### config.mk
export PLATFORM = ihp-sg13g2
export DESIGN_NAME = clk_int_div_mch
export DESIGN_NICKNAME = d
export VERILOG_FILES = /design/src/rtl/clk_int_div_mch.sv
export SDC_FILE = /design/constraint.sdc
export NUM_CORES = 1
export LEC_CHECK = 0
export BUFFER_PORTS_ARGS = -buffer_cell sg13g2_buf_2
export CORE_AREA = 18 18 169 172
export DETAILED_ROUTE_END_ITERATION = 10
export DIE_AREA = 0 0 187 190
export PLACE_DENSITY = 0.8
export SYNTH_ARGS = -nofsm -noshare
export SYNTH_HDL_FRONTEND = slang
export SYNTH_SLANG_ARGS = --single-unit
### constraint.sdc
create_clock -name clk_i -period 1.35 [get_ports clk_i]
set_clock_uncertainty 0.15 [all_clocks]
set_input_delay 0.27 -clock clk_i [delete_from_list [all_inputs] [get_ports clk_i]]
set_output_delay 0.27 -clock clk_i [all_outputs]
set_load 0.03 [all_outputs]
### src/rtl/clk_int_div_mch.sv
// Multi-channel programmable integer clock divider: clk_o[c] = clk_i / (div+1), glitch-free updates.
// Optional macro CLK_INT_DIV_MCH_BYPASS_EN: div==0 in RUN passes clk_i straight through.
module clk_int_div_mch #(
  parameter int CHANNELS    = 4,
  parameter int DIV_WIDTH   = 8,
  parameter int RST_DIV     = 1,
  parameter int DONE_CYCLES = 3
) (
  input  logic                          clk_i,
  input  logic                          rst_n_i,
  input  logic [CHANNELS-1:0]           en_i,
  input  logic                          sync_i,
  input  logic [CHANNELS*DIV_WIDTH-1:0] div_i,
  input  logic [CHANNELS-1:0]           div_valid_i,
  output logic [CHANNELS-1:0]           div_ready_o,
  output logic [CHANNELS-1:0]           div_done_o,
  output logic [CHANNELS-1:0]           active_o,
  output logic [CHANNELS-1:0]           clk_o
);

  localparam int DW = DIV_WIDTH;

  typedef enum logic [1:0] {
    IDLE  = 2'd0,
    RUN   = 2'd1,
    DRAIN = 2'd2
  } state_e;

`ifdef CLK_INT_DIV_MCH_BYPASS_EN
  localparam logic [DW-1:0] RST_DIV_EFF = DW'(RST_DIV);
`else
  localparam logic [DW-1:0] RST_DIV_EFF = (RST_DIV == 0) ? DW'(1) : DW'(RST_DIV);
`endif
  localparam logic [2:0] DONE_CNT = 3'(DONE_CYCLES);

  state_e                       state_q [CHANNELS];
  state_e                       state_d [CHANNELS];
  logic [CHANNELS-1:0][DW-1:0]  cnt_q, cnt_d;
  logic [CHANNELS-1:0][DW-1:0]  div_act_q, div_act_d;
  logic [CHANNELS-1:0][DW-1:0]  shadow_q, shadow_d;
  logic [CHANNELS-1:0][2:0]     done_cnt_q, done_cnt_d;
  logic [CHANNELS-1:0]          pending_q, pending_d;
  logic [CHANNELS-1:0]          clk_q, clk_d;

  logic [CHANNELS-1:0]          running;
  logic [CHANNELS-1:0]          boundary;
  logic [CHANNELS-1:0]          accept;
  logic [CHANNELS-1:0]          apply;

  function automatic logic [DW-1:0] clamp_div(input logic [DW-1:0] v);
`ifdef CLK_INT_DIV_MCH_BYPASS_EN
    return v;
`else
    return (v == '0) ? DW'(1) : v;
`endif
  endfunction

  // High for the first ceil(N/2) counts of a period, which reduces to cnt <= div/2.
  function automatic logic high_phase(input logic [DW-1:0] cnt, input logic [DW-1:0] div);
    return cnt <= (div >> 1);
  endfunction

  always_comb begin
    running  = '0;
    boundary = '0;
    accept   = '0;
    apply    = '0;
    clk_d    = '0;
    for (int c = 0; c < CHANNELS; c++) begin
      state_d[c]    = state_q[c];
      cnt_d[c]      = cnt_q[c];
      div_act_d[c]  = div_act_q[c];
      shadow_d[c]   = shadow_q[c];
      pending_d[c]  = pending_q[c];
      done_cnt_d[c] = done_cnt_q[c];

      running[c]  = (state_q[c] != IDLE);
      boundary[c] = running[c] && (cnt_q[c] == div_act_q[c]);
      accept[c]   = div_valid_i[c] && !pending_q[c];
      apply[c]    = pending_q[c] && (!running[c] || boundary[c] || sync_i);

      unique case (state_q[c])
        IDLE:    if (en_i[c]) state_d[c] = RUN;
        RUN:     if (!en_i[c]) state_d[c] = boundary[c] ? IDLE : DRAIN;
        DRAIN: begin
          if (en_i[c])         state_d[c] = RUN;
          else if (boundary[c]) state_d[c] = IDLE;
        end
        default: state_d[c] = IDLE;
      endcase

      if (running[c] && !boundary[c] && !sync_i) cnt_d[c] = cnt_q[c] + DW'(1);
      else                                       cnt_d[c] = '0;

      if (boundary[c] && (done_cnt_q[c] < DONE_CNT)) done_cnt_d[c] = done_cnt_q[c] + 3'd1;

      // Apply and accept are mutually exclusive because they key off opposite pending states.
      if (apply[c]) begin
        div_act_d[c]  = shadow_q[c];
        cnt_d[c]      = '0;
        pending_d[c]  = 1'b0;
        done_cnt_d[c] = '0;
      end
      if (accept[c]) begin
        shadow_d[c]   = clamp_div(div_i[c*DW +: DW]);
        pending_d[c]  = 1'b1;
        done_cnt_d[c] = '0;
      end

      clk_d[c] = (state_d[c] != IDLE) && high_phase(cnt_d[c], div_act_d[c]);
    end
  end

  always_ff @(posedge clk_i) begin
    if (!rst_n_i) begin
      for (int c = 0; c < CHANNELS; c++) state_q[c] <= IDLE;
      cnt_q      <= '0;
      div_act_q  <= {CHANNELS{RST_DIV_EFF}};
      shadow_q   <= {CHANNELS{RST_DIV_EFF}};
      done_cnt_q <= '0;
      pending_q  <= '0;
      clk_q      <= '0;
    end else begin
      for (int c = 0; c < CHANNELS; c++) state_q[c] <= state_d[c];
      cnt_q      <= cnt_d;
      div_act_q  <= div_act_d;
      shadow_q   <= shadow_d;
      done_cnt_q <= done_cnt_d;
      pending_q  <= pending_d;
      clk_q      <= clk_d;
    end
  end

  always_comb begin
    div_ready_o = ~pending_q;
    div_done_o  = '0;
    active_o    = '0;
    for (int c = 0; c < CHANNELS; c++) begin
      div_done_o[c] = (done_cnt_q[c] == DONE_CNT);
      active_o[c]   = (state_q[c] != IDLE);
    end
  end

`ifdef CLK_INT_DIV_MCH_BYPASS_EN
  // Divide-by-1 cannot come from a flop, so the source clock is muxed out directly.
  always_comb begin
    clk_o = clk_q;
    for (int c = 0; c < CHANNELS; c++) begin
      if ((state_q[c] == RUN) && (div_act_q[c] == '0)) clk_o[c] = clk_i;
    end
  end
`else
  assign clk_o = clk_q;
`endif

endmodule
### ihp-sg13g2_excerpts/config.mk
# Some lines of ihp-sg13g2/config.mk
# The design's config.mk overrides what is set with ?=.
export DONT_USE_CELLS += \
sg13g2_lgcp_1 \
sg13g2_sighold \
sg13g2_slgcp_1 \
sg13g2_dfrbp_2
export CORE_MARGIN ?= 17.5
export PLACE_DENSITY ?= 0.65
export MIN_ROUTING_LAYER    ?= Metal2
export MAX_ROUTING_LAYER    ?= Metal5
### ihp-sg13g2_excerpts/tech.lef
# Some lines of ihp-sg13g2/lef/sg13g2_tech.lef
LAYER Metal1
  TYPE ROUTING ;
  DIRECTION HORIZONTAL ;
  PITCH 0.42 ;
  WIDTH 0.16 ;
END Metal1
LAYER Metal2
  TYPE ROUTING ;
  DIRECTION VERTICAL ;
  PITCH 0.48 ;
  WIDTH 0.20 ;
END Metal2
LAYER Metal3
  TYPE ROUTING ;
  DIRECTION HORIZONTAL ;
  PITCH 0.42 ;
  WIDTH 0.20 ;
END Metal3
LAYER Metal4
  TYPE ROUTING ;
  DIRECTION VERTICAL ;
  PITCH 0.48 ;
  WIDTH 0.20 ;
END Metal4
LAYER Metal5
  TYPE ROUTING ;
  DIRECTION HORIZONTAL ;
  PITCH 0.42 ;
  WIDTH 0.20 ;
END Metal5
# Some lines of ihp-sg13g2/lef/sg13g2_stdcell.lef
SITE CoreSite
  CLASS CORE ;
  SIZE 0.48 BY 3.78 ;
END CoreSite
### ihp-sg13g2_excerpts/setRC.tcl
# Some lines of ihp-sg13g2/setRC.tcl
# kohm/um and pF/um, for estimates until the routed wires are extracted.
set_layer_rc -layer Metal2 -resistance 2.53519E-03 -capacitance 1.69121E-04
set_layer_rc -layer Metal3 -resistance 1.54329E-03 -capacitance 1.82832E-04
set_layer_rc -layer Metal4 -resistance 6.31424E-04 -capacitance 1.66454E-04
set_layer_rc -layer Metal5 -resistance 6.84051E-04 -capacitance 8.57431E-05
set_wire_rc -signal -resistance 2.07259E-03 -capacitance 1.73072E-04
set_wire_rc -clock -resistance 2.48603E-03 -capacitance 1.44812E-04
### ihp-sg13g2_excerpts/cells.lib
/* Excerpt of the cell library that the flow read, with its values unchanged. Cells: for some kinds
   of gate, the type with the most total area after synthesis (run 1). Some cells of the worst setup
   path after layout (run 1) are included. Some of that path's arcs have their delay table, with
   only the index points near the path's slews and loads. Of an arc's conditions, only those that
   set its delay on the path are kept. The other tables are samples, cut to their first index
   points. Other cells, attributes and tables are omitted. */
/* ihp-sg13g2/lib/sg13g2_stdcell_typ_1p20V_25C.lib */
library (sg13g2_stdcell_typ_1p20V_25C) {
  delay_model : table_lookup;
  capacitive_load_unit (1,pf);
  leakage_power_unit : "1pW";
  time_unit : "1ns";
  voltage_unit : "1V";
  nom_temperature : 25;
  nom_voltage : 1.2;
  operating_conditions (sg13g2_stdcell_typ_1p20V_25C) {
    process : 1;
    temperature : 25;
    voltage : 1.2;
  }
  lu_table_template (TIMING_DELAY_7x7ds1) {
    variable_1 : input_net_transition;
    variable_2 : total_output_net_capacitance;
  }
  power_lut_template (passive_POWER_7x1ds1) {
    variable_1 : input_transition_time;
  }
  cell (sg13g2_a21oi_2) {
    area : 14.5152;
    pin (Y) {
      direction : "output";
      function : "!((A1*A2)+B1)";
      timing () {
        related_pin : "A1";
        timing_sense : negative_unate;
        timing_type : combinational;
        cell_fall (TIMING_DELAY_7x7ds1) {
          index_1 ("0.174, 0.3294");
          index_2 ("0.001, 0.0468");
          values ( \
            "0.0806653, 0.212489", \
            "0.103948, 0.270867" \
          );
        }
      }
    }
    pin (A1) {
      direction : "input";
      capacitance : 0.00581304;
      rise_capacitance : 0.00575811;
      fall_capacitance : 0.00586796;
    }
    pin (A2) {
      direction : "input";
      capacitance : 0.00608028;
      rise_capacitance : 0.00617136;
      fall_capacitance : 0.0059892;
    }
    pin (B1) {
      direction : "input";
      capacitance : 0.00564011;
      rise_capacitance : 0.00578165;
      fall_capacitance : 0.00549856;
    }
  }
  cell (sg13g2_a221oi_1) {
    area : 14.5152;
    pin (Y) {
      direction : "output";
      function : "!((A1*A2)+(B1*B2)+C1)";
      timing () {
        related_pin : "B2";
        timing_sense : negative_unate;
        timing_type : combinational;
        when : "(A1 * !A2 * B1 * !C1)";
        cell_rise (TIMING_DELAY_7x7ds1) {
          index_1 ("0.0186, 0.0966");
          index_2 ("0.001, 0.0234");
          values ( \
            "0.107336, 0.3069", \
            "0.136267, 0.33759" \
          );
        }
      }
    }
    pin (A1) {
      direction : "input";
      capacitance : 0.00296655;
      rise_capacitance : 0.00294125;
      fall_capacitance : 0.00299185;
    }
    pin (A2) {
      direction : "input";
      capacitance : 0.00300247;
      rise_capacitance : 0.00305076;
      fall_capacitance : 0.00295419;
    }
    pin (B1) {
      direction : "input";
      capacitance : 0.00292453;
      rise_capacitance : 0.00291621;
      fall_capacitance : 0.00293285;
    }
    pin (B2) {
      direction : "input";
      capacitance : 0.00302059;
      rise_capacitance : 0.00308525;
      fall_capacitance : 0.00295594;
    }
    pin (C1) {
      direction : "input";
      capacitance : 0.0028559;
      rise_capacitance : 0.00293337;
      fall_capacitance : 0.00277843;
    }
  }
  cell (sg13g2_and2_1) {
    area : 9.072;
    cell_leakage_power : 137.61;
    pin (X) {
      direction : "output";
      function : "(A*B)";
    }
    pin (A) {
      direction : "input";
      capacitance : 0.00254256;
      rise_capacitance : 0.00254437;
      fall_capacitance : 0.00254074;
    }
    pin (B) {
      direction : "input";
      capacitance : 0.00253612;
      rise_capacitance : 0.0025895;
      fall_capacitance : 0.00248274;
    }
  }
  cell (sg13g2_dfrbpq_1) {
    area : 48.9888;
    cell_leakage_power : 510.516;
    pin (Q) {
      direction : "output";
      function : "IQ";
    }
    pin (CLK) {
      direction : "input";
      capacitance : 0.00276968;
      rise_capacitance : 0.00296935;
      fall_capacitance : 0.00253673;
      internal_power () {
        rise_power (passive_POWER_7x1ds1) {
          index_1 ("0.0186, 0.0966, 0.174");
          values ( \
            "0.0110468, 0.0106605, 0.0106869" \
          );
        }
      }
    }
    pin (D) {
      direction : "input";
      capacitance : 0.00141962;
      rise_capacitance : 0.00140953;
      fall_capacitance : 0.00142972;
    }
    pin (RESET_B) {
      direction : "input";
      capacitance : 0.00508666;
      rise_capacitance : 0.00509659;
      fall_capacitance : 0.00507838;
    }
    ff (IQ,IQN) {
      clear : "RESET_B'";
      clocked_on : "CLK";
      next_state : "D";
    }
  }
  cell (sg13g2_dfrbpq_2) {
    area : 50.8032;
    pin (Q) {
      direction : "output";
      function : "IQ";
      timing () {
        related_pin : "CLK";
        timing_sense : non_unate;
        timing_type : rising_edge;
        cell_fall (TIMING_DELAY_7x7ds1) {
          index_1 ("0.0186, 0.0966, 0.174");
          index_2 ("0.001, 0.0468, 0.078");
          values ( \
            "0.166796, 0.229169, 0.264228", \
            "0.204373, 0.266674, 0.301771", \
            "0.229688, 0.291984, 0.327085" \
          );
        }
      }
    }
    pin (CLK) {
      direction : "input";
      capacitance : 0.00277906;
      rise_capacitance : 0.00297907;
      fall_capacitance : 0.00254571;
    }
    pin (D) {
      direction : "input";
      capacitance : 0.00142328;
      rise_capacitance : 0.00141333;
      fall_capacitance : 0.00143324;
    }
    pin (RESET_B) {
      direction : "input";
      capacitance : 0.00513072;
      rise_capacitance : 0.00514108;
      fall_capacitance : 0.00512209;
    }
    ff (IQ,IQN) {
      clear : "RESET_B'";
      clocked_on : "CLK";
      next_state : "D";
    }
  }
  cell (sg13g2_mux2_1) {
    area : 18.144;
    cell_leakage_power : 246.339;
    pin (X) {
      direction : "output";
      function : "(!S*A0)+(S*A1)";
      timing () {
        related_pin : "S";
        timing_sense : positive_unate;
        timing_type : combinational;
        when : "(!A0 * A1)";
        cell_fall (TIMING_DELAY_7x7ds1) {
          index_1 ("0.0186, 0.0966");
          index_2 ("0.001, 0.0234");
          values ( \
            "0.108231, 0.174103", \
            "0.13872, 0.20482" \
          );
        }
      }
    }
    pin (A0) {
      direction : "input";
      capacitance : 0.00278055;
      rise_capacitance : 0.00282301;
      fall_capacitance : 0.00273808;
    }
    pin (A1) {
      direction : "input";
      capacitance : 0.00288461;
      rise_capacitance : 0.0029269;
      fall_capacitance : 0.00284232;
    }
    pin (S) {
      direction : "input";
      capacitance : 0.00505031;
      rise_capacitance : 0.00509659;
      fall_capacitance : 0.00500403;
    }
  }
  cell (sg13g2_nand2b_1) {
    area : 9.072;
    pin (Y) {
      direction : "output";
      function : "!(!A_N*B)";
      timing () {
        related_pin : "A_N";
        timing_sense : positive_unate;
        timing_type : combinational;
        cell_fall (TIMING_DELAY_7x7ds1) {
          index_1 ("0.0186, 0.0966, 0.174");
          index_2 ("0.001, 0.0234, 0.039");
          values ( \
            "0.0626503, 0.158686, 0.222765", \
            "0.0948581, 0.191487, 0.25572", \
            "0.11484, 0.211766, 0.276001" \
          );
        }
      }
    }
    pin (A_N) {
      direction : "input";
      capacitance : 0.00224218;
      rise_capacitance : 0.0022721;
      fall_capacitance : 0.00221226;
    }
    pin (B) {
      direction : "input";
      capacitance : 0.00302537;
      rise_capacitance : 0.00314371;
      fall_capacitance : 0.00290704;
    }
  }
  cell (sg13g2_nor4_2) {
    area : 21.7728;
    pin (Y) {
      direction : "output";
      function : "!(A+B+C+D)";
      timing () {
        related_pin : "A";
        timing_sense : negative_unate;
        timing_type : combinational;
        cell_rise (TIMING_DELAY_7x7ds1) {
          index_1 ("0.0186, 0.0966, 0.174");
          index_2 ("0.001, 0.0468");
          values ( \
            "0.111204, 0.386114", \
            "0.13666, 0.41212", \
            "0.153314, 0.431654" \
          );
        }
      }
    }
    pin (A) {
      direction : "input";
      capacitance : 0.00575888;
      rise_capacitance : 0.00569235;
      fall_capacitance : 0.0058254;
    }
    pin (B) {
      direction : "input";
      capacitance : 0.00571716;
      rise_capacitance : 0.00569981;
      fall_capacitance : 0.0057345;
    }
    pin (C) {
      direction : "input";
      capacitance : 0.00567206;
      rise_capacitance : 0.00570015;
      fall_capacitance : 0.00564397;
    }
    pin (D) {
      direction : "input";
      capacitance : 0.00553397;
      rise_capacitance : 0.00571868;
      fall_capacitance : 0.00534926;
    }
  }
  cell (sg13g2_xor2_1) {
    area : 14.5152;
    cell_leakage_power : 184.817;
    pin (X) {
      direction : "output";
      function : "(A^B)";
      timing () {
        related_pin : "B";
        timing_sense : positive_unate;
        timing_type : combinational;
        when : "!A";
        cell_fall (TIMING_DELAY_7x7ds1) {
          index_1 ("0.0186, 0.0966, 0.174");
          index_2 ("0.001, 0.0234");
          values ( \
            "0.0809645, 0.141876", \
            "0.112178, 0.174534", \
            "0.133433, 0.197358" \
          );
        }
      }
    }
    pin (A) {
      direction : "input";
      capacitance : 0.00574527;
      rise_capacitance : 0.00581365;
      fall_capacitance : 0.00567688;
    }
    pin (B) {
      direction : "input";
      capacitance : 0.00513561;
      rise_capacitance : 0.00521677;
      fall_capacitance : 0.00505445;
    }
  }
}
; Yosys cells after proc, flatten, opt, wreduce, memory -nomap -nowiden
; Memory sizes are Yosys's and may differ from the RTL's.
; Cells that the tools add are included.
[op_classes]
mux = 54
n_eq_ne = 16
multipliers = 0
n_lt_le_gt_ge = 8
div = 0
reduce_logical = 73
add_sub_neg = 8
bitwise = 6
shift = 0
[ops]
columns = cell, n
row1 = two-way mux 8 bit, 16
row2 = two-way mux 2 bit, 24
row3 = adder 8 x 1 -> 8 bit (second input constant), 4
row4 = equality test 8 bit, 4
row5 = less-or-equal comparator 8 x 7 -> 1 bit, 4
row6 = zero test 8 bit, 4
row7 = logical AND 1 bit, 28
row8 = case mux 2 bit (3 select lines), 4
row9 = nonzero test 2 bit, 12
row10 = zero test 1 bit, 13
row11 = adder 3 x 1 -> 3 bit (second input constant), 4
row12 = equality test 3 x 2 -> 1 bit (second input constant), 4
row13 = less-than comparator 3 x 2 -> 1 bit (second input constant), 4
row14 = OR reduction 3 bit, 4
row15 = two-way mux 1 bit, 10
row16 = equality test 2 x 1 -> 1 bit (second input constant), 4
row17 = equality test 2 bit (second input constant), 4
row18 = zero test 2 bit, 4
row19 = logical OR 1 bit, 8
row20 = inverter 4 bit, 1
row21 = OR 1 bit, 4
row22 = inverter 1 bit, 1
[totals]
out_inout_bits = 16
wordCells = 191
ram_bits = 8
latchBits = 0
inputBits = 43
ff_bits = 116
mem_count = 1
mem_bits_ro = 0
[mem_list]
columns = name, words, width, read_ports, rd_clocked_by_memory_dff, write_ports, line
row1 = state_q, 4, 2, 4, 0, 4, 36  ; state_e state_q [CHANNELS];

; Logic depth before layout (Yosys ltp)
; Gate-level depths: netlist (run 1).
[logic_depth]
word_depth = 9
depth_mapped = 10
ltp_nobuf = 8

; Least setup slack after synthesis (run 1)
; OpenSTA, ideal clock, no wires.
[synth_path]
path_type = reg-to-reg
startpoint = reg div_act_q[21] (netlist bit)
endpoint = reg clk_q[2], in the netlist clk_o[2]
slack_ns = -0.122
stages_incl_launch_ff = 10
setup_ns = 0.136
t_arrival_ns = 1.186
cell_sequence = dfrbpq_1 -> buf_8 -> xor2_1 -> nor4_2 -> a21oi_2 -> nand2b_1 -> buf_4 -> mux2_1 -> a221oi_1 -> a221oi_1
[synth_via]
elab_chain_cells = 9
word_cells_on_any_way = 19
cone_classes = 1 x order compare / 1 x eq/ne / 8 x mux / 9 x reduce/logical
[synth_rtl]
columns = element, line
row1 = from (decl), 39  ; logic [CHANNELS-1:0][DW-1:0] div_act_q, div_act_d;
row2 = from (signal assigned), 118  ; div_act_q <= {CHANNELS{RST_DIV_EFF}};
row3 = from (signal assigned), 126  ; div_act_q <= div_act_d;
row4 = equality test 8 bit, 78  ; boundary[c] = running[c] && (cnt_q[c] == div_act_q[c]);
row5 = logical AND 1 bit, 78
row6 = zero test 1 bit, 92  ; if (running[c] && !boundary[c] && !sync_i) cnt_d[c] = cnt_q[c] + DW'(1);
row7 = logical AND 1 bit (2 in series), 92
row8 = two-way mux 8 bit, 92
row9 = two-way mux 8 bit, 98  ; if (apply[c]) begin
row10 = less-or-equal comparator 8 x 7 -> 1 bit, 60  ; return cnt <= (div >> 1);
row11 = logical AND 1 bit (*), 110  ; clk_d[c] = (state_d[c] != IDLE) && high_phase(cnt_d[c], div_act_d[c]);
row12 = to (signal assigned), 130  ; clk_q <= clk_d;
row13 = to (decl), 43  ; logic [CHANNELS-1:0] clk_q, clk_d;
; Mark *: on every way between the ends. The rest lies on a longest branch, timed or not.
; A chain may end at the register's enable or synchronous reset.

; Worst setup path in the final report (run 1)
[layout_path]
startpoint = reg cnt_q[17] (netlist bit)
endpoint = reg clk_q[2], in the netlist clk_o[2]
[layout_via]
elab_chain_cells = 9
word_cells_on_any_way = 20
cone_classes = 1 x add/sub / 1 x order compare / 1 x eq/ne / 8 x mux / 9 x reduce/logical
[layout_rtl]
columns = element, line
row1 = from (decl), 38  ; logic [CHANNELS-1:0][DW-1:0] cnt_q, cnt_d;
row2 = from (signal assigned), 125  ; cnt_q <= cnt_d;
row3 = "parallel branches: the longest is 8 deep, another holds adder 8 x 1 -> 8 bit", --
row4 = logical AND 1 bit (*), 110
; Mark *: on every way between the ends.

; Cells and area after synthesis (run 1), for the excerpt's cell types
[synth_cells_by_type]
columns = lib_cell, n, area_um2
row1 = dfrbpq_1, 124, 6074.6
row2 = mux2_1, 57, 1034.2
row3 = xor2_1, 45, 653.2
row4 = and2_1, 65, 589.7
row5 = nand2b_1, 14, 127.0
row6 = a221oi_1, 8, 116.1
row7 = nor4_2, 4, 87.1
row8 = a21oi_2, 1, 14.5
row9 = types not in the excerpt (27), 363, 3305.6
row10 = all cells, 681, 12002.0

; Slew, load and delay along the final worst setup path (run 1)
; With extracted wires. A load is pins plus wire; the timer also models wire resistance, so a delay can differ from the table's value at that load.
[layout_launch]
path_type = reg-to-reg
launch_clk_at_ns = 0.3588
[layout_path_arcs]
columns = lib_cell, arc, edge_in_out, wire_delay_in_ns, input_transition_ns, output_load_pF, cell_delay_ns
row1 = dfrbpq_2, CLK->Q, rise->fall, 0.0000, 0.0243, 0.0130, 0.1858
row2 = xor2_1, B->X, fall->fall, 0.0002, 0.0331, 0.0140, 0.1220
row3 = nor4_2, A->Y, fall->rise, 0.0003, 0.0986, 0.0169, 0.2324
row4 = a21oi_2, A1->Y, rise->fall, 0.0004, 0.1985, 0.0061, 0.0995
row5 = nand2b_1, A_N->Y, fall->fall, 0.0000, 0.0663, 0.0125, 0.1320
row6 = mux2_1, S->X, fall->fall, 0.0001, 0.0889, 0.0132, 0.1718
row7 = a221oi_1, B2->Y, fall->rise, 0.0002, 0.0640, 0.0048, 0.1580
row8 = a221oi_1, A2->Y, rise->fall, 0.0000, 0.1282, 0.0022, 0.1036
[layout_capture]
t_arrival_ns = 1.5650
required_ns = 1.4289
slack_ns = -0.1361

==> flow_results.xml, run 1 <==
<?xml version="1.0" encoding="UTF-8"?>
<metrics>
  <group name="clock_tree">
    <metric name="cts.path.max_buffers" unit="">3</metric>
    <metric name="cts_inserted_buffers" unit="">49</metric>
    <metric name="cts_h_tree_lvls" unit="">5</metric>
    <metric name="clock_tree_from_tritoncts" unit="">done</metric>
    <metric name="cts_root_buf" unit="">sg13g2_buf_8</metric>
    <metric name="clk_slew_on_worst_s_h_paths" unit="ns">0.02</metric>
    <metric name="clk_latency" unit="ns">0.36</metric>
    <metric name="numClockSinks" unit="">124</metric>
  </group>
  <group name="timing">
    <metric name="fin_setup_tns" unit="ns">-2.39</metric>
    <metric name="min_period_over_period" unit="%">110</metric>
    <metric name="timing.final.hold_violations" unit="">0</metric>
    <metric name="setup_repair_after_global_routing_missed_its_margin" unit="">yes</metric>
    <metric name="setup_violations" unit="">36</metric>
    <metric name="pins_over_their_fanout_limit" unit="">1</metric>
    <metric name="final_period_minus_worst_setup_slack" unit="ns">1.49</metric>
    <metric name="slew_at_the_pin_closest_to_its_max_slew_limit" unit="ns">0.198</metric>
    <metric name="setup_ws_post_layout" unit="ns">-0.136</metric>
    <metric name="slew-limit-headroom" unit="%">92.1</metric>
    <metric name="report.final.slew_viol_count" unit="">0</metric>
    <metric name="f_max" unit="GHz">0.673</metric>
  </group>
  <group name="layout">
    <metric name="layout.nets" unit="">1097</metric>
    <metric name="syn_to_final_growth" unit="%">36.8</metric>
    <metric name="final_common_cell" unit="">sg13g2_buf_1</metric>
    <metric name="final_layout_size_suffix_gt1_share" unit="%">20.8</metric>
    <metric name="layout.cells.most_common_list" unit="">130 x sg13g2_buf_1, 124 x sg13g2_tiehi, 103 x sg13g2_dfrbpq_1, 83 x sg13g2_buf_2, 67 x sg13g2_nor2_1</metric>
    <metric name="diodes" unit="">0</metric>
  </group>
  <group name="placement">
    <metric name="hpwlAfterDp" unit="um">15800</metric>
    <metric name="io_buffer_count" unit="">58</metric>
    <metric name="post-place-ws" unit="ns">-0.0710</metric>
    <metric name="gp_congestion" unit="">0.506</metric>
  </group>
  <group name="synthesis">
    <metric name="netlist_area" unit="um2">12000</metric>
    <metric name="yosysUniqueCellTypes" unit="">35</metric>
    <metric name="syn_inst" unit="">681</metric>
    <metric name="ys_seq_elements" unit="">124</metric>
    <metric name="syn-mean-instance-area" unit="um2">17.6</metric>
    <metric name="ys_seq_area_share" unit="%">50.6</metric>
    <metric name="yosys_warnings" unit="">1</metric>
  </group>
  <group name="setup_path">
    <metric name="worstPathRequired" unit="ns">1.43</metric>
    <metric name="timing.critical_path.slowest_cell_delay" unit="ns">0.23</metric>
    <metric name="worst_r2r_endpoint" unit="">clk_o[2]$_SDFF_PN0_</metric>
    <metric name="timing.critical_path.slowest_stage_cell" unit="">sg13g2_nor4_2</metric>
    <metric name="worst-path-max-fanout" unit="">3</metric>
    <metric name="critical_path.startpoint_type" unit="">flip-flop</metric>
    <metric name="critPathMostFrequentCell" unit="">sg13g2_a221oi_1</metric>
    <metric name="timing_worst_setup_path_type" unit="">reg -&gt; reg</metric>
    <metric name="rr_startpoint" unit="">cnt_q[17]$_SDFF_PN0_</metric>
    <metric name="r2r_slack" unit="ns">-0.14</metric>
    <metric name="crit_family" unit="">simple AND/OR/NAND/NOR gates</metric>
    <metric name="path_cells" unit="">xor2_1 -&gt; nor4_2 -&gt; a21oi_2 -&gt; nand2b_1 -&gt; mux2_1 -&gt; a221oi_1 -&gt; a221oi_1</metric>
    <metric name="worstSetupEndpointType" unit="">flip-flop</metric>
    <metric name="data_arrival_at_the_endpoint_of_the_critical_path" unit="ns">1.56</metric>
    <metric name="ff2ff_path_depth" unit="">7</metric>
    <metric name="crit_buf_inv" unit="">0</metric>
  </group>
  <group name="power">
    <metric name="power_spent_charging_and_discharging_nets" unit="mW">1.75</metric>
    <metric name="pwr-share-comb" unit="%">6.0</metric>
    <metric name="clock_power_share" unit="%">45.8</metric>
    <metric name="power_density" unit="nW/um2">651</metric>
    <metric name="p_int" unit="mW">8.94</metric>
    <metric name="power.share.switching" unit="%">16.4</metric>
    <metric name="ir_drop" unit="mV">54.9</metric>
    <metric name="cellLeakagePower" unit="nW">526</metric>
    <metric name="p_seq_share" unit="%">48.2</metric>
  </group>
  <group name="detailed_routing">
    <metric name="detail_route.wirelength.metal2" unit="um">13600</metric>
    <metric name="detailedRoute.firstPassIterationCount" unit="">5</metric>
    <metric name="wl_metal3" unit="um">8470</metric>
    <metric name="detailedRoute.firstIterationViolations" unit="">289</metric>
    <metric name="route.detailed.wl_per_inst" unit="um">21.9</metric>
    <metric name="antenna_left" unit="">0</metric>
    <metric name="detail_route.vias_per_cell" unit="">5.25</metric>
    <metric name="routed_wl" unit="um">23100</metric>
    <metric name="route.detailed.drc" unit="">0</metric>
    <metric name="route.vias.total" unit="">5547</metric>
    <metric name="routed-wl-metal4" unit="um">1020</metric>
  </group>
  <group name="floorplan">
    <metric name="core-area" unit="um2">22800</metric>
    <metric name="floorplan.io_pins" unit="">59</metric>
    <metric name="fp.dieArea" unit="um2">35500</metric>
    <metric name="tapcell.inserted" unit="">0</metric>
    <metric name="start_util" unit="%">52.7</metric>
    <metric name="placementRows" unit="">40</metric>
    <metric name="die_boundary_width" unit="um">187</metric>
    <metric name="die_h" unit="um">190</metric>
  </group>
  <group name="outcome">
    <metric name="violations_in_the_final_reports" unit="">fanout limit, setup timing</metric>
    <metric name="run_status" unit="">complete, but fails checks</metric>
  </group>
  <group name="job">
    <metric name="max-cap-violations" unit="">0</metric>
  </group>
  <group name="global_route">
    <metric name="track_usage" unit="%">8.21</metric>
    <metric name="grt_max_degree" unit="">17</metric>
    <metric name="grt_antenna_before_repair" unit="">0</metric>
    <metric name="number_of_global_route_vias_before_repair" unit="">5642</metric>
    <metric name="grt_pass1_wl" unit="um">34600</metric>
    <metric name="grt_overflow" unit="">0</metric>
  </group>
  <group name="hold_path">
    <metric name="worstHoldStart" unit="">div_i[24]</metric>
    <metric name="hold_class" unit="">in -&gt; reg</metric>
    <metric name="worst_hold_path.num_cells" unit="">3</metric>
    <metric name="whs_endpoint" unit="">shadow_q[24]$_SDFFE_PN1P_</metric>
  </group>
</metrics>
## metrics by stage
| stage | utilization, % | hold slack (ns) | instances | cell area, um2 | total power, mW |
|---|---|---|---|---|---|
| CTS | 70.1 | 0.00540 | 1033 | 16000 | 10.7 |
| detailed placement | 62.0 | 0.132 | 959 | 14100 | 5.76 |
| global route | 72.1 | 0.00154 | 1056 | 16400 | 11.0 |
| floorplan | - | 0.113 | 804 | 13000 | 5.56 |
| global placement | 62.0 | 0.128 | 959 | 14100 | 5.74 |
| finish | 72.1 | 0.0213 | 1056 | 16400 | 10.7 |
## how the worst max path moves through the flow
stage | startpoint | to | cells past startpoint
2_1_floorplan | cnt_q[20]$_SDFF_PN0_ | clk_o[2]$_SDFF_PN0_ | 9
3_3_place_gp | cnt_q[18]$_SDFF_PN0_ | clk_o[2]$_SDFF_PN0_ | 8
3_5_place_dp | cnt_q[18]$_SDFF_PN0_ | clk_o[2]$_SDFF_PN0_ | 8
4_1_cts | cnt_q[17]$_SDFF_PN0_ | clk_o[2]$_SDFF_PN0_ | 8
5_1_grt | div_act_q[17]$_SDFF_PN0_ | clk_o[2]$_SDFF_PN0_ | 7
6_report | cnt_q[17]$_SDFF_PN0_ | clk_o[2]$_SDFF_PN0_ | 7
## cell type report
cell class	count	area, um2
flip-flops and latches	124	6110
clock inverters	4	21.8
repair buffers	236	2170
clock buffers	49	1500
multi-input cells	490	5550
tie cells	124	900
fillers	982	6370
inverters	29	161
## tightest hold or removal path, delay by kind of cell
kind / cells / cell delay (ns)
AOI/OAI and AO/OA: 1 / 0.09
buffers and inverters: 1 / 0.05
and+or+nand+nor: 1 / 0.06
## flip-flops by register name (all words and copies together), names as in the netlist
signal      flops
clk_o           4
cnt_q          32
div_act_q      32
done_cnt_q     12
pending_q       4
shadow_q       32
state_q         8
## power groups by stage
stage	logic, mW	registers [mW]	clock network (mW)
finish	0.644	5.16	4.90
global route	0.701	5.17	5.14
CTS	0.597	5.15	4.93
detailed placement	0.567	5.19	0
global placement	0.555	5.19	0
floorplan	0.380	5.18	0
## logic make-up after synthesis
family / count (synthesis) / share of synthesized area, %
compound gates: 79 / 6.62
xor+xnor: 64 / 7.74
buf+inv: 66 / 4.67
flops: 124 / 50.6
mux: 57 / 8.62
other cells: 1 / 0.0605
simple gates: 290 / 21.7
## cell usage after synthesis
cell             instances  area share [%]
sg13g2_dfrbpq_1        124              51
sg13g2_nor2_1           75             4.5
sg13g2_and2_1           65             4.9
sg13g2_mux2_1           57             8.6
sg13g2_xor2_1           45             5.4
sg13g2_nand2_1          37             2.2
sg13g2_a21oi_1          32             2.4
sg13g2_inv_1            29             1.3
sg13g2_o21ai_1          27             2.0
sg13g2_nor2b_1          21             1.6
sg13g2_buf_1            19             1.1
sg13g2_xnor2_1          19             2.3
sg13g2_nand3_1          17             1.3
sg13g2_nand2b_1         14             1.1
sg13g2_nor3_1           11            0.83
sg13g2_a221oi_1          8            0.97
sg13g2_buf_4             8            0.97
sg13g2_nand4_1           8            0.73
sg13g2_nor4_1            8            0.73
sg13g2_a22oi_1           6            0.54
sg13g2_and3_1            6            0.63
sg13g2_buf_2             6            0.45
sg13g2_or2_1             6            0.45
sg13g2_a21o_1            5            0.53
sg13g2_and3_2            4            0.42
sg13g2_buf_8             4            0.79
sg13g2_nand3b_1          4            0.42
sg13g2_nor4_2            4            0.73
sg13g2_or4_1             4            0.48
sg13g2_and4_1            2            0.24
sg13g2_or3_1             2            0.21
sg13g2_a21oi_2           1            0.12
sg13g2_nand2_2           1           0.091
sg13g2_nor2_2            1           0.091
sg13g2_tiehi             1           0.060
## repair_timing
item,CTS,global route
gates resized for setup,23,63
hold endpoints to repair,14,0
setup endpoints to repair,47,56
pin swaps,28,41
setup buffers,13,24
hold buffers,8,0
## per-layer routing
metal | share of wire, % | track usage [%] | vias up
Metal1 | - | - | 3011
Metal2 | 59 | 21.9 | 2372
Metal3 | 37 | 11.8 | 164
Metal4 | 4.4 | 0.148 | 0
Metal5 | 0 | 0 | -
Note: power is estimated with default switching activity, not from simulation.
==> run 2: changes to the inputs <==
- CORE_AREA: 18 18 169 172 -> 24 24 199 202
- DIE_AREA: 0 0 187 190 -> 0 0 223 226
- PLACE_DENSITY: 0.8 -> 0.63
==> flow_results.xml, run 2 (synthesized netlist as in run 1, its figures left out) <==
<?xml version="1.0" encoding="UTF-8"?>
<metrics>
  <group name="setup_path">
    <metric name="timing.critical_path.slowest_cell_delay" unit="ns">0.21</metric>
    <metric name="startpoint_of_the_worst_setup_timing_path" unit="">div_act_q[23]$_SDFF_PN0_</metric>
    <metric name="worst_r2r_endpoint" unit="">clk_o[2]$_SDFF_PN0_</metric>
    <metric name="critPathMostFrequentCell" unit="">sg13g2_a221oi_1</metric>
    <metric name="worstSetupEndpointType" unit="">flip-flop</metric>
    <metric name="rr_startpoint" unit="">div_act_q[23]$_SDFF_PN0_</metric>
    <metric name="crit_family" unit="">simple AND/OR/NAND/NOR gates</metric>
    <metric name="crit_buf_inv" unit="">0</metric>
    <metric name="critical_path.startpoint_type" unit="">flip-flop</metric>
    <metric name="worst-path-max-fanout" unit="">3</metric>
    <metric name="timing.critical_path.slowest_stage_cell" unit="">sg13g2_nor4_2</metric>
    <metric name="path_cells" unit="">xor2_1 -&gt; nor4_2 -&gt; a21oi_2 -&gt; nand2b_2 -&gt; mux2_1 -&gt; a221oi_1 -&gt; a221oi_1</metric>
    <metric name="r2r_slack" unit="ns">-0.1</metric>
    <metric name="timing_worst_setup_path_type" unit="">reg -&gt; reg</metric>
    <metric name="worstPathRequired" unit="ns">1.43</metric>
    <metric name="data_arrival_at_the_endpoint_of_the_critical_path" unit="ns">1.53</metric>
    <metric name="ff2ff_path_depth" unit="">7</metric>
  </group>
  <group name="global_route">
    <metric name="grt_overflow" unit="">0</metric>
    <metric name="grt_max_degree" unit="">17</metric>
    <metric name="metal2_usage" unit="%">14.5</metric>
    <metric name="track_usage" unit="%">5.71</metric>
    <metric name="grt_antenna_before_repair" unit="">0</metric>
    <metric name="grt_pass1_wl" unit="um">33400</metric>
    <metric name="grt_util_metal4" unit="%">0</metric>
    <metric name="most_used_routing_layer_in_global_routing" unit="">Metal2</metric>
    <metric name="number_of_global_route_vias_before_repair" unit="">5517</metric>
    <metric name="groute.layer.metal3.usage" unit="%">8.85</metric>
  </group>
  <group name="placement">
    <metric name="gp_congestion" unit="">0.496</metric>
    <metric name="hpwlAfterDp" unit="um">16100</metric>
    <metric name="dp_cells" unit="">966</metric>
    <metric name="io_buffer_count" unit="">58</metric>
  </group>
  <group name="timing">
    <metric name="slew-limit-headroom" unit="%">91.3</metric>
    <metric name="setup_violations" unit="">20</metric>
    <metric name="f_max" unit="GHz">0.691</metric>
    <metric name="report.final.slew_viol_count" unit="">0</metric>
    <metric name="setup_repair_after_global_routing_missed_its_margin" unit="">yes</metric>
    <metric name="slew_at_the_pin_closest_to_its_max_slew_limit" unit="ns">0.217</metric>
    <metric name="min_period_over_period" unit="%">107</metric>
    <metric name="final_period_minus_worst_setup_slack" unit="ns">1.45</metric>
    <metric name="setup_ws_post_layout" unit="ns">-0.0975</metric>
    <metric name="timing.final.hold_violations" unit="">0</metric>
    <metric name="pins_over_their_fanout_limit" unit="">1</metric>
  </group>
  <group name="detailed_routing">
    <metric name="antenna_left" unit="">0</metric>
    <metric name="detailedRoute.firstIterationViolations" unit="">143</metric>
    <metric name="detail_route.vias_per_cell" unit="">5.04</metric>
    <metric name="detailedRoute.firstPassIterationCount" unit="">4</metric>
    <metric name="route.detailed.wl_per_inst" unit="um">20.4</metric>
    <metric name="routed_wl" unit="um">21400</metric>
    <metric name="route.detailed.drc" unit="">0</metric>
    <metric name="route.vias.total" unit="">5281</metric>
  </group>
  <group name="hold_path">
    <metric name="worst_hold_path.num_cells" unit="">3</metric>
    <metric name="whs_endpoint" unit="">shadow_q[7]$_SDFFE_PN0P_</metric>
    <metric name="hold_class" unit="">in -&gt; reg</metric>
    <metric name="worstHoldStart" unit="">div_i[7]</metric>
  </group>
  <group name="outcome">
    <metric name="run_status" unit="">complete, but fails checks</metric>
    <metric name="violations_in_the_final_reports" unit="">fanout limit, setup timing</metric>
  </group>
  <group name="layout">
    <metric name="syn_to_final_growth" unit="%">36.1</metric>
    <metric name="layout.nets" unit="">1088</metric>
    <metric name="multi_input_comb_area" unit="um2">5550</metric>
    <metric name="final-instance-count-excl-fill" unit="">1047</metric>
    <metric name="diodes" unit="">0</metric>
    <metric name="layout.cells.most_common_list" unit="">124 x sg13g2_tiehi, 123 x sg13g2_buf_1, 111 x sg13g2_dfrbpq_1, 77 x sg13g2_buf_2, 67 x sg13g2_nor2_1</metric>
    <metric name="layout.area.seq" unit="um2">6100</metric>
    <metric name="reg.largest.list" unit="">cnt_q (32), div_act_q (32), shadow_q (32)</metric>
    <metric name="fillCellCount" unit="">1717</metric>
    <metric name="final_common_cell" unit="">sg13g2_tiehi</metric>
    <metric name="final_layout_size_suffix_gt1_share" unit="%">19.7</metric>
  </group>
  <group name="floorplan">
    <metric name="core-area" unit="um2">30400</metric>
    <metric name="fp.dieArea" unit="um2">50400</metric>
    <metric name="placementRows" unit="">46</metric>
    <metric name="die_boundary_width" unit="um">223</metric>
    <metric name="tapcell.inserted" unit="">0</metric>
    <metric name="die_h" unit="um">226</metric>
    <metric name="start_util" unit="%">39.5</metric>
    <metric name="floorplan.io_pins" unit="">59</metric>
  </group>
  <group name="clock_tree">
    <metric name="clk_slew_on_worst_s_h_paths" unit="ns">0.02</metric>
    <metric name="clock_tree_from_tritoncts" unit="">done</metric>
    <metric name="numClockSinks" unit="">124</metric>
    <metric name="clk_latency" unit="ns">0.36</metric>
    <metric name="cts.path.max_buffers" unit="">3</metric>
    <metric name="cts_inserted_buffers" unit="">49</metric>
    <metric name="cts_h_tree_lvls" unit="">5</metric>
    <metric name="cts_root_buf" unit="">sg13g2_buf_8</metric>
  </group>
  <group name="power">
    <metric name="power_density" unit="nW/um2">653</metric>
    <metric name="cellLeakagePower" unit="nW">980</metric>
    <metric name="ir_drop" unit="mV">20.5</metric>
    <metric name="total_power" unit="mW">10.7</metric>
  </group>
  <group name="job">
    <metric name="max-cap-violations" unit="">0</metric>
  </group>
</metrics>
[run 2: worst min-delay path, delay by kind of cell]
kind	cells	cell delay [ns]
muxes	1	0.11
and+or+nand+nor	1	0.07
buffers and inverters	1	0.06
[run 2: power by group]
part	total, mW	internal (mW)	switching (mW)
logic	0.634	0.331	0.303
registers	5.15	5.10	0.0516
clock network	4.89	3.51	1.37
total	10.7	8.95	1.73
[run 2: layout make-up]
| cell class | instances | area share, % |
|---|---|---|
| multi-input combinational | 490 | 34.0 |
| inverter | 29 | 0.988 |
| timing repair buffer | 227 | 12.9 |
| clock buffer | 49 | 9.21 |
| clock inverter | 4 | 0.133 |
| tie | 124 | 5.51 |
| sequential | 124 | 37.3 |
[run 2: metrics by stage]
stage          area (um2)  TNS [ns]  setup WS, ns  util [%]  hold WS, ns
6_report            16300     -1.02       -0.0975      53.8       0.0267
5_1_grt             16300     -3.64        -0.206      53.8     0.000889
4_1_cts             16100     -1.07       -0.0994      52.8      0.00152
3_5_place_dp        14200     -2.19       -0.0955      46.8        0.132
3_3_place_gp        14200     -1.75       -0.0730      46.8        0.127
2_1_floorplan       13000    -0.457        -0.111         -        0.113
[run 2: timing repair]
action | 4_1_cts | 5_1_grt
hold endpoints to repair | 20 | 2
hold buffers | 10 | 2
pin swaps | 18 | 39
gates resized for setup | 21 | 51
setup buffers | 7 | 13
setup endpoints to repair | 51 | 65
[run 2: worst max-delay path by stage]
stage / to / slack, ns / cells after the start
6_report: clk_o[2]$_SDFF_PN0_ / -0.1 / 7
5_1_grt: clk_o[2]$_SDFF_PN0_ / -0.21 / 7
4_1_cts: clk_o[2]$_SDFF_PN0_ / -0.1 / 7
3_5_place_dp: clk_o[2]$_SDFF_PN0_ / -0.1 / 7
3_3_place_gp: done_cnt_q[0]$_SDFFE_PP0P_ / -0.07 / 8
2_1_floorplan: clk_o[2]$_SDFF_PN0_ / -0.11 / 9
[run 2: per-layer routing]
metal	part of all wire (%)	up-vias	routed length, um
Metal5	0	-	0
Metal3	40	70	8560
Metal1	-	3002	-
Metal4	1.8	2	391
Metal2	58	2207	12400
==> run 3: changes to the inputs <==
--- a/config.mk
+++ b/config.mk
@@ -7,9 +7,10 @@
 export LEC_CHECK = 0
 export BUFFER_PORTS_ARGS = -buffer_cell sg13g2_buf_2
-export CORE_AREA = 24 24 199 202
+export CORE_AREA = 24 24 167 241
 export DETAILED_ROUTE_END_ITERATION = 10
-export DIE_AREA = 0 0 223 226
+export DIE_AREA = 0 0 191 265
 export PLACE_DENSITY = 0.63
 export SYNTH_ARGS = -nofsm -noshare
 export SYNTH_HDL_FRONTEND = slang
 export SYNTH_SLANG_ARGS = --single-unit
+export TNS_END_PERCENT = 5
==> constraint.sdc (replaced) <==
create_clock -name clk_i -period 1.35 [get_ports clk_i]
set_clock_uncertainty 0.15 [all_clocks]
set_input_delay 0.0675 -clock clk_i [delete_from_list [all_inputs] [get_ports clk_i]]
set_output_delay 0.0675 -clock clk_i [all_outputs]
set_load 0.03 [all_outputs]
==> flow_results.xml, run 3 (synthesized netlist as in run 1, its figures left out) <==
<?xml version="1.0" encoding="UTF-8"?>
<metrics>
  <group name="outcome">
    <metric name="run_status" unit="">complete, but fails checks</metric>
    <metric name="violations_in_the_final_reports" unit="">fanout limit, setup timing</metric>
  </group>
  <group name="global_route">
    <metric name="grt_pass1_wl" unit="um">35800</metric>
    <metric name="grt_overflow" unit="">0</metric>
    <metric name="grt_max_degree" unit="">17</metric>
    <metric name="track_usage" unit="%">6.19</metric>
    <metric name="grt_antenna_before_repair" unit="">0</metric>
    <metric name="number_of_global_route_vias_before_repair" unit="">5609</metric>
  </group>
  <group name="detailed_routing">
    <metric name="route.detailed.drc" unit="">0</metric>
    <metric name="route.vias.total" unit="">5437</metric>
    <metric name="detailedRoute.firstPassIterationCount" unit="">4</metric>
    <metric name="routed_wl" unit="um">22300</metric>
    <metric name="detailedRoute.firstIterationViolations" unit="">247</metric>
    <metric name="route.detailed.wl_per_inst" unit="um">20.5</metric>
    <metric name="antenna_left" unit="">0</metric>
    <metric name="detail_route.vias_per_cell" unit="">4.99</metric>
  </group>
  <group name="setup_path">
    <metric name="path_cells" unit="">xor2_1 -&gt; nor4_2 -&gt; a21oi_2 -&gt; nand2b_1 -&gt; mux2_1 -&gt; a221oi_1 -&gt; a221oi_1</metric>
    <metric name="timing_worst_setup_path_type" unit="">reg -&gt; reg</metric>
    <metric name="critPathMostFrequentCell" unit="">sg13g2_a221oi_1</metric>
    <metric name="worst-path-max-fanout" unit="">3</metric>
    <metric name="timing.critical_path.slowest_cell_delay" unit="ns">0.20</metric>
    <metric name="timing.critical_path.slowest_stage_cell" unit="">sg13g2_nor4_2</metric>
    <metric name="critical_path.startpoint_type" unit="">flip-flop</metric>
    <metric name="worstSetupEndpointType" unit="">flip-flop</metric>
    <metric name="data_arrival_at_the_endpoint_of_the_critical_path" unit="ns">1.53</metric>
    <metric name="worstPathRequired" unit="ns">1.41</metric>
  </group>
  <group name="layout">
    <metric name="diodes" unit="">0</metric>
    <metric name="final-instance-count-excl-fill" unit="">1090</metric>
    <metric name="fillCellCount" unit="">1648</metric>
    <metric name="final_common_cell" unit="">sg13g2_buf_1</metric>
    <metric name="layout.nets" unit="">1131</metric>
    <metric name="final_layout_size_suffix_gt1_share" unit="%">16.8</metric>
    <metric name="layout.cells.most_common_list" unit="">136 x sg13g2_buf_1, 124 x sg13g2_tiehi, 113 x sg13g2_dfrbpq_1, 78 x sg13g2_buf_2, 75 x sg13g2_nor2_1</metric>
    <metric name="reg.largest.list" unit="">cnt_q (32), div_act_q (32), shadow_q (32)</metric>
    <metric name="layout.area.seq" unit="um2">6090</metric>
    <metric name="syn_to_final_growth" unit="%">40.0</metric>
    <metric name="multi_input_comb_area" unit="um2">5490</metric>
  </group>
  <group name="timing">
    <metric name="slew_at_the_pin_closest_to_its_max_slew_limit" unit="ns">0.249</metric>
    <metric name="setup_repair_after_global_routing_missed_its_margin" unit="">yes</metric>
    <metric name="report.final.slew_viol_count" unit="">0</metric>
    <metric name="final_period_minus_worst_setup_slack" unit="ns">1.47</metric>
    <metric name="min_period_over_period" unit="%">109</metric>
    <metric name="timing.final.hold_violations" unit="">0</metric>
    <metric name="setup_violations" unit="">18</metric>
    <metric name="pins_over_their_fanout_limit" unit="">1</metric>
    <metric name="setup_ws_post_layout" unit="ns">-0.116</metric>
    <metric name="f_max" unit="GHz">0.682</metric>
    <metric name="slew-limit-headroom" unit="%">90.1</metric>
  </group>
  <group name="placement">
    <metric name="io_buffer_count" unit="">58</metric>
    <metric name="gp_congestion" unit="">0.492</metric>
    <metric name="post-place-ws" unit="ns">-0.166</metric>
    <metric name="dp_cells" unit="">978</metric>
    <metric name="hpwlAfterDp" unit="um">16400</metric>
  </group>
  <group name="hold_path">
    <metric name="hold_class" unit="">in -&gt; reg</metric>
  </group>
  <group name="clock_tree">
    <metric name="cts_root_buf" unit="">sg13g2_buf_8</metric>
    <metric name="clk_latency" unit="ns">0.36</metric>
    <metric name="cts_inserted_buffers" unit="">49</metric>
    <metric name="cts.path.max_buffers" unit="">3</metric>
    <metric name="clk_slew_on_worst_s_h_paths" unit="ns">0.03</metric>
    <metric name="clock_tree_from_tritoncts" unit="">done</metric>
    <metric name="numClockSinks" unit="">124</metric>
    <metric name="cts_h_tree_lvls" unit="">5</metric>
  </group>
  <group name="floorplan">
    <metric name="core-area" unit="um2">30200</metric>
    <metric name="floorplan.io_pins" unit="">59</metric>
    <metric name="die_h" unit="um">265</metric>
    <metric name="fp.dieArea" unit="um2">50600</metric>
    <metric name="placementRows" unit="">56</metric>
    <metric name="tapcell.inserted" unit="">0</metric>
    <metric name="start_util" unit="%">39.8</metric>
    <metric name="die_boundary_width" unit="um">191</metric>
  </group>
  <group name="power">
    <metric name="ir_drop" unit="mV">9.06</metric>
    <metric name="cellLeakagePower" unit="nW">948</metric>
    <metric name="power_density" unit="nW/um2">637</metric>
  </group>
  <group name="job">
    <metric name="max-cap-violations" unit="">0</metric>
  </group>
</metrics>
==> run 3: changes by cell type in the layout (fill, tap and decap cells not counted), moves of 6 or more <==
cell and delta:
sg13g2_buf_1 +13, sg13g2_buf_8 -6, sg13g2_dlygate4sd3_1 +34, sg13g2_nand2_1 +7, sg13g2_nand2_2 -7, sg13g2_nor2_1 +8
sg13g2_nor2_2 -8
==> run 3: layout make-up <==
class                   count  area share (%)
tie cells                 124            5.35
clock inverters             4           0.130
repair buffers            270            15.7
flip-flops and latches    124            36.3
multi-input cells         490            32.7
clock buffers              49            8.95
inverters                  29           0.961
==> run 3: worst paths after layout <==
check,startpoint,end,slack (ns),depth (start not counted)
worst max register to register,cnt_q[18]$_SDFF_PN0_,clk_o[2]$_SDFF_PN0_,-0.12,7
worst min register to register,done_cnt_q[8]$_SDFFE_PP0P_,done_cnt_q[8]$_SDFFE_PP0P_,0.15,2
worst min-delay path,en_i[3],state_q[3][1]$_SDFF_PN0_,0.04,3
worst max-delay path,cnt_q[18]$_SDFF_PN0_,clk_o[2]$_SDFF_PN0_,-0.12,7
==> run 3: repair_timing <==
| item | CTS | global route |
|---|---|---|
| hold buffers | 46 | 0 |
| resized for setup | 20 | 26 |
| endpoints found under the setup margin | 43 | 73 |
| pin swaps | 15 | 13 |
| setup buffers | 9 | 4 |
| hold endpoints to repair | 78 | 0 |
==> run 3: power breakdown <==
part,internal (mW),switching (mW)
Combinational,0.369,0.314
Sequential,5.10,0.0491
Clock,3.51,1.36
==> run 3: metal layers <==
layer | track usage [%] | wire (um) | vias up
Metal5 | 0 | 0 | -
Metal4 | 0.212 | 888 | 0
Metal3 | 7.74 | 7430 | 105
Metal2 | 18.0 | 14000 | 2246
Metal1 | - | - | 3086
==> run 3: critical path: cells and delay by family (launching register included) <==
kind | cells | cell delay [ns]
flops | 1 | 0.19
compound gates | 3 | 0.36
xor+xnor | 1 | 0.11
simple gates | 2 | 0.32
mux | 1 | 0.18
==> run 3: per-stage QoR <==
stage               TNS [ns]  util (%)  total power, mW  hold WS, ns  area, um2
floorplan             -0.728         -             5.55      -0.0266      12900
global placement       -1.38      47.2             5.74       0.0479      14200
detailed placement     -1.86      47.2             5.75       0.0444      14200
CTS                    -1.53      55.2             10.8       0.0161      16700
global route           -5.38      55.7             11.1       0.0323      16800
finish                 -1.26      55.7             10.7       0.0444      16800
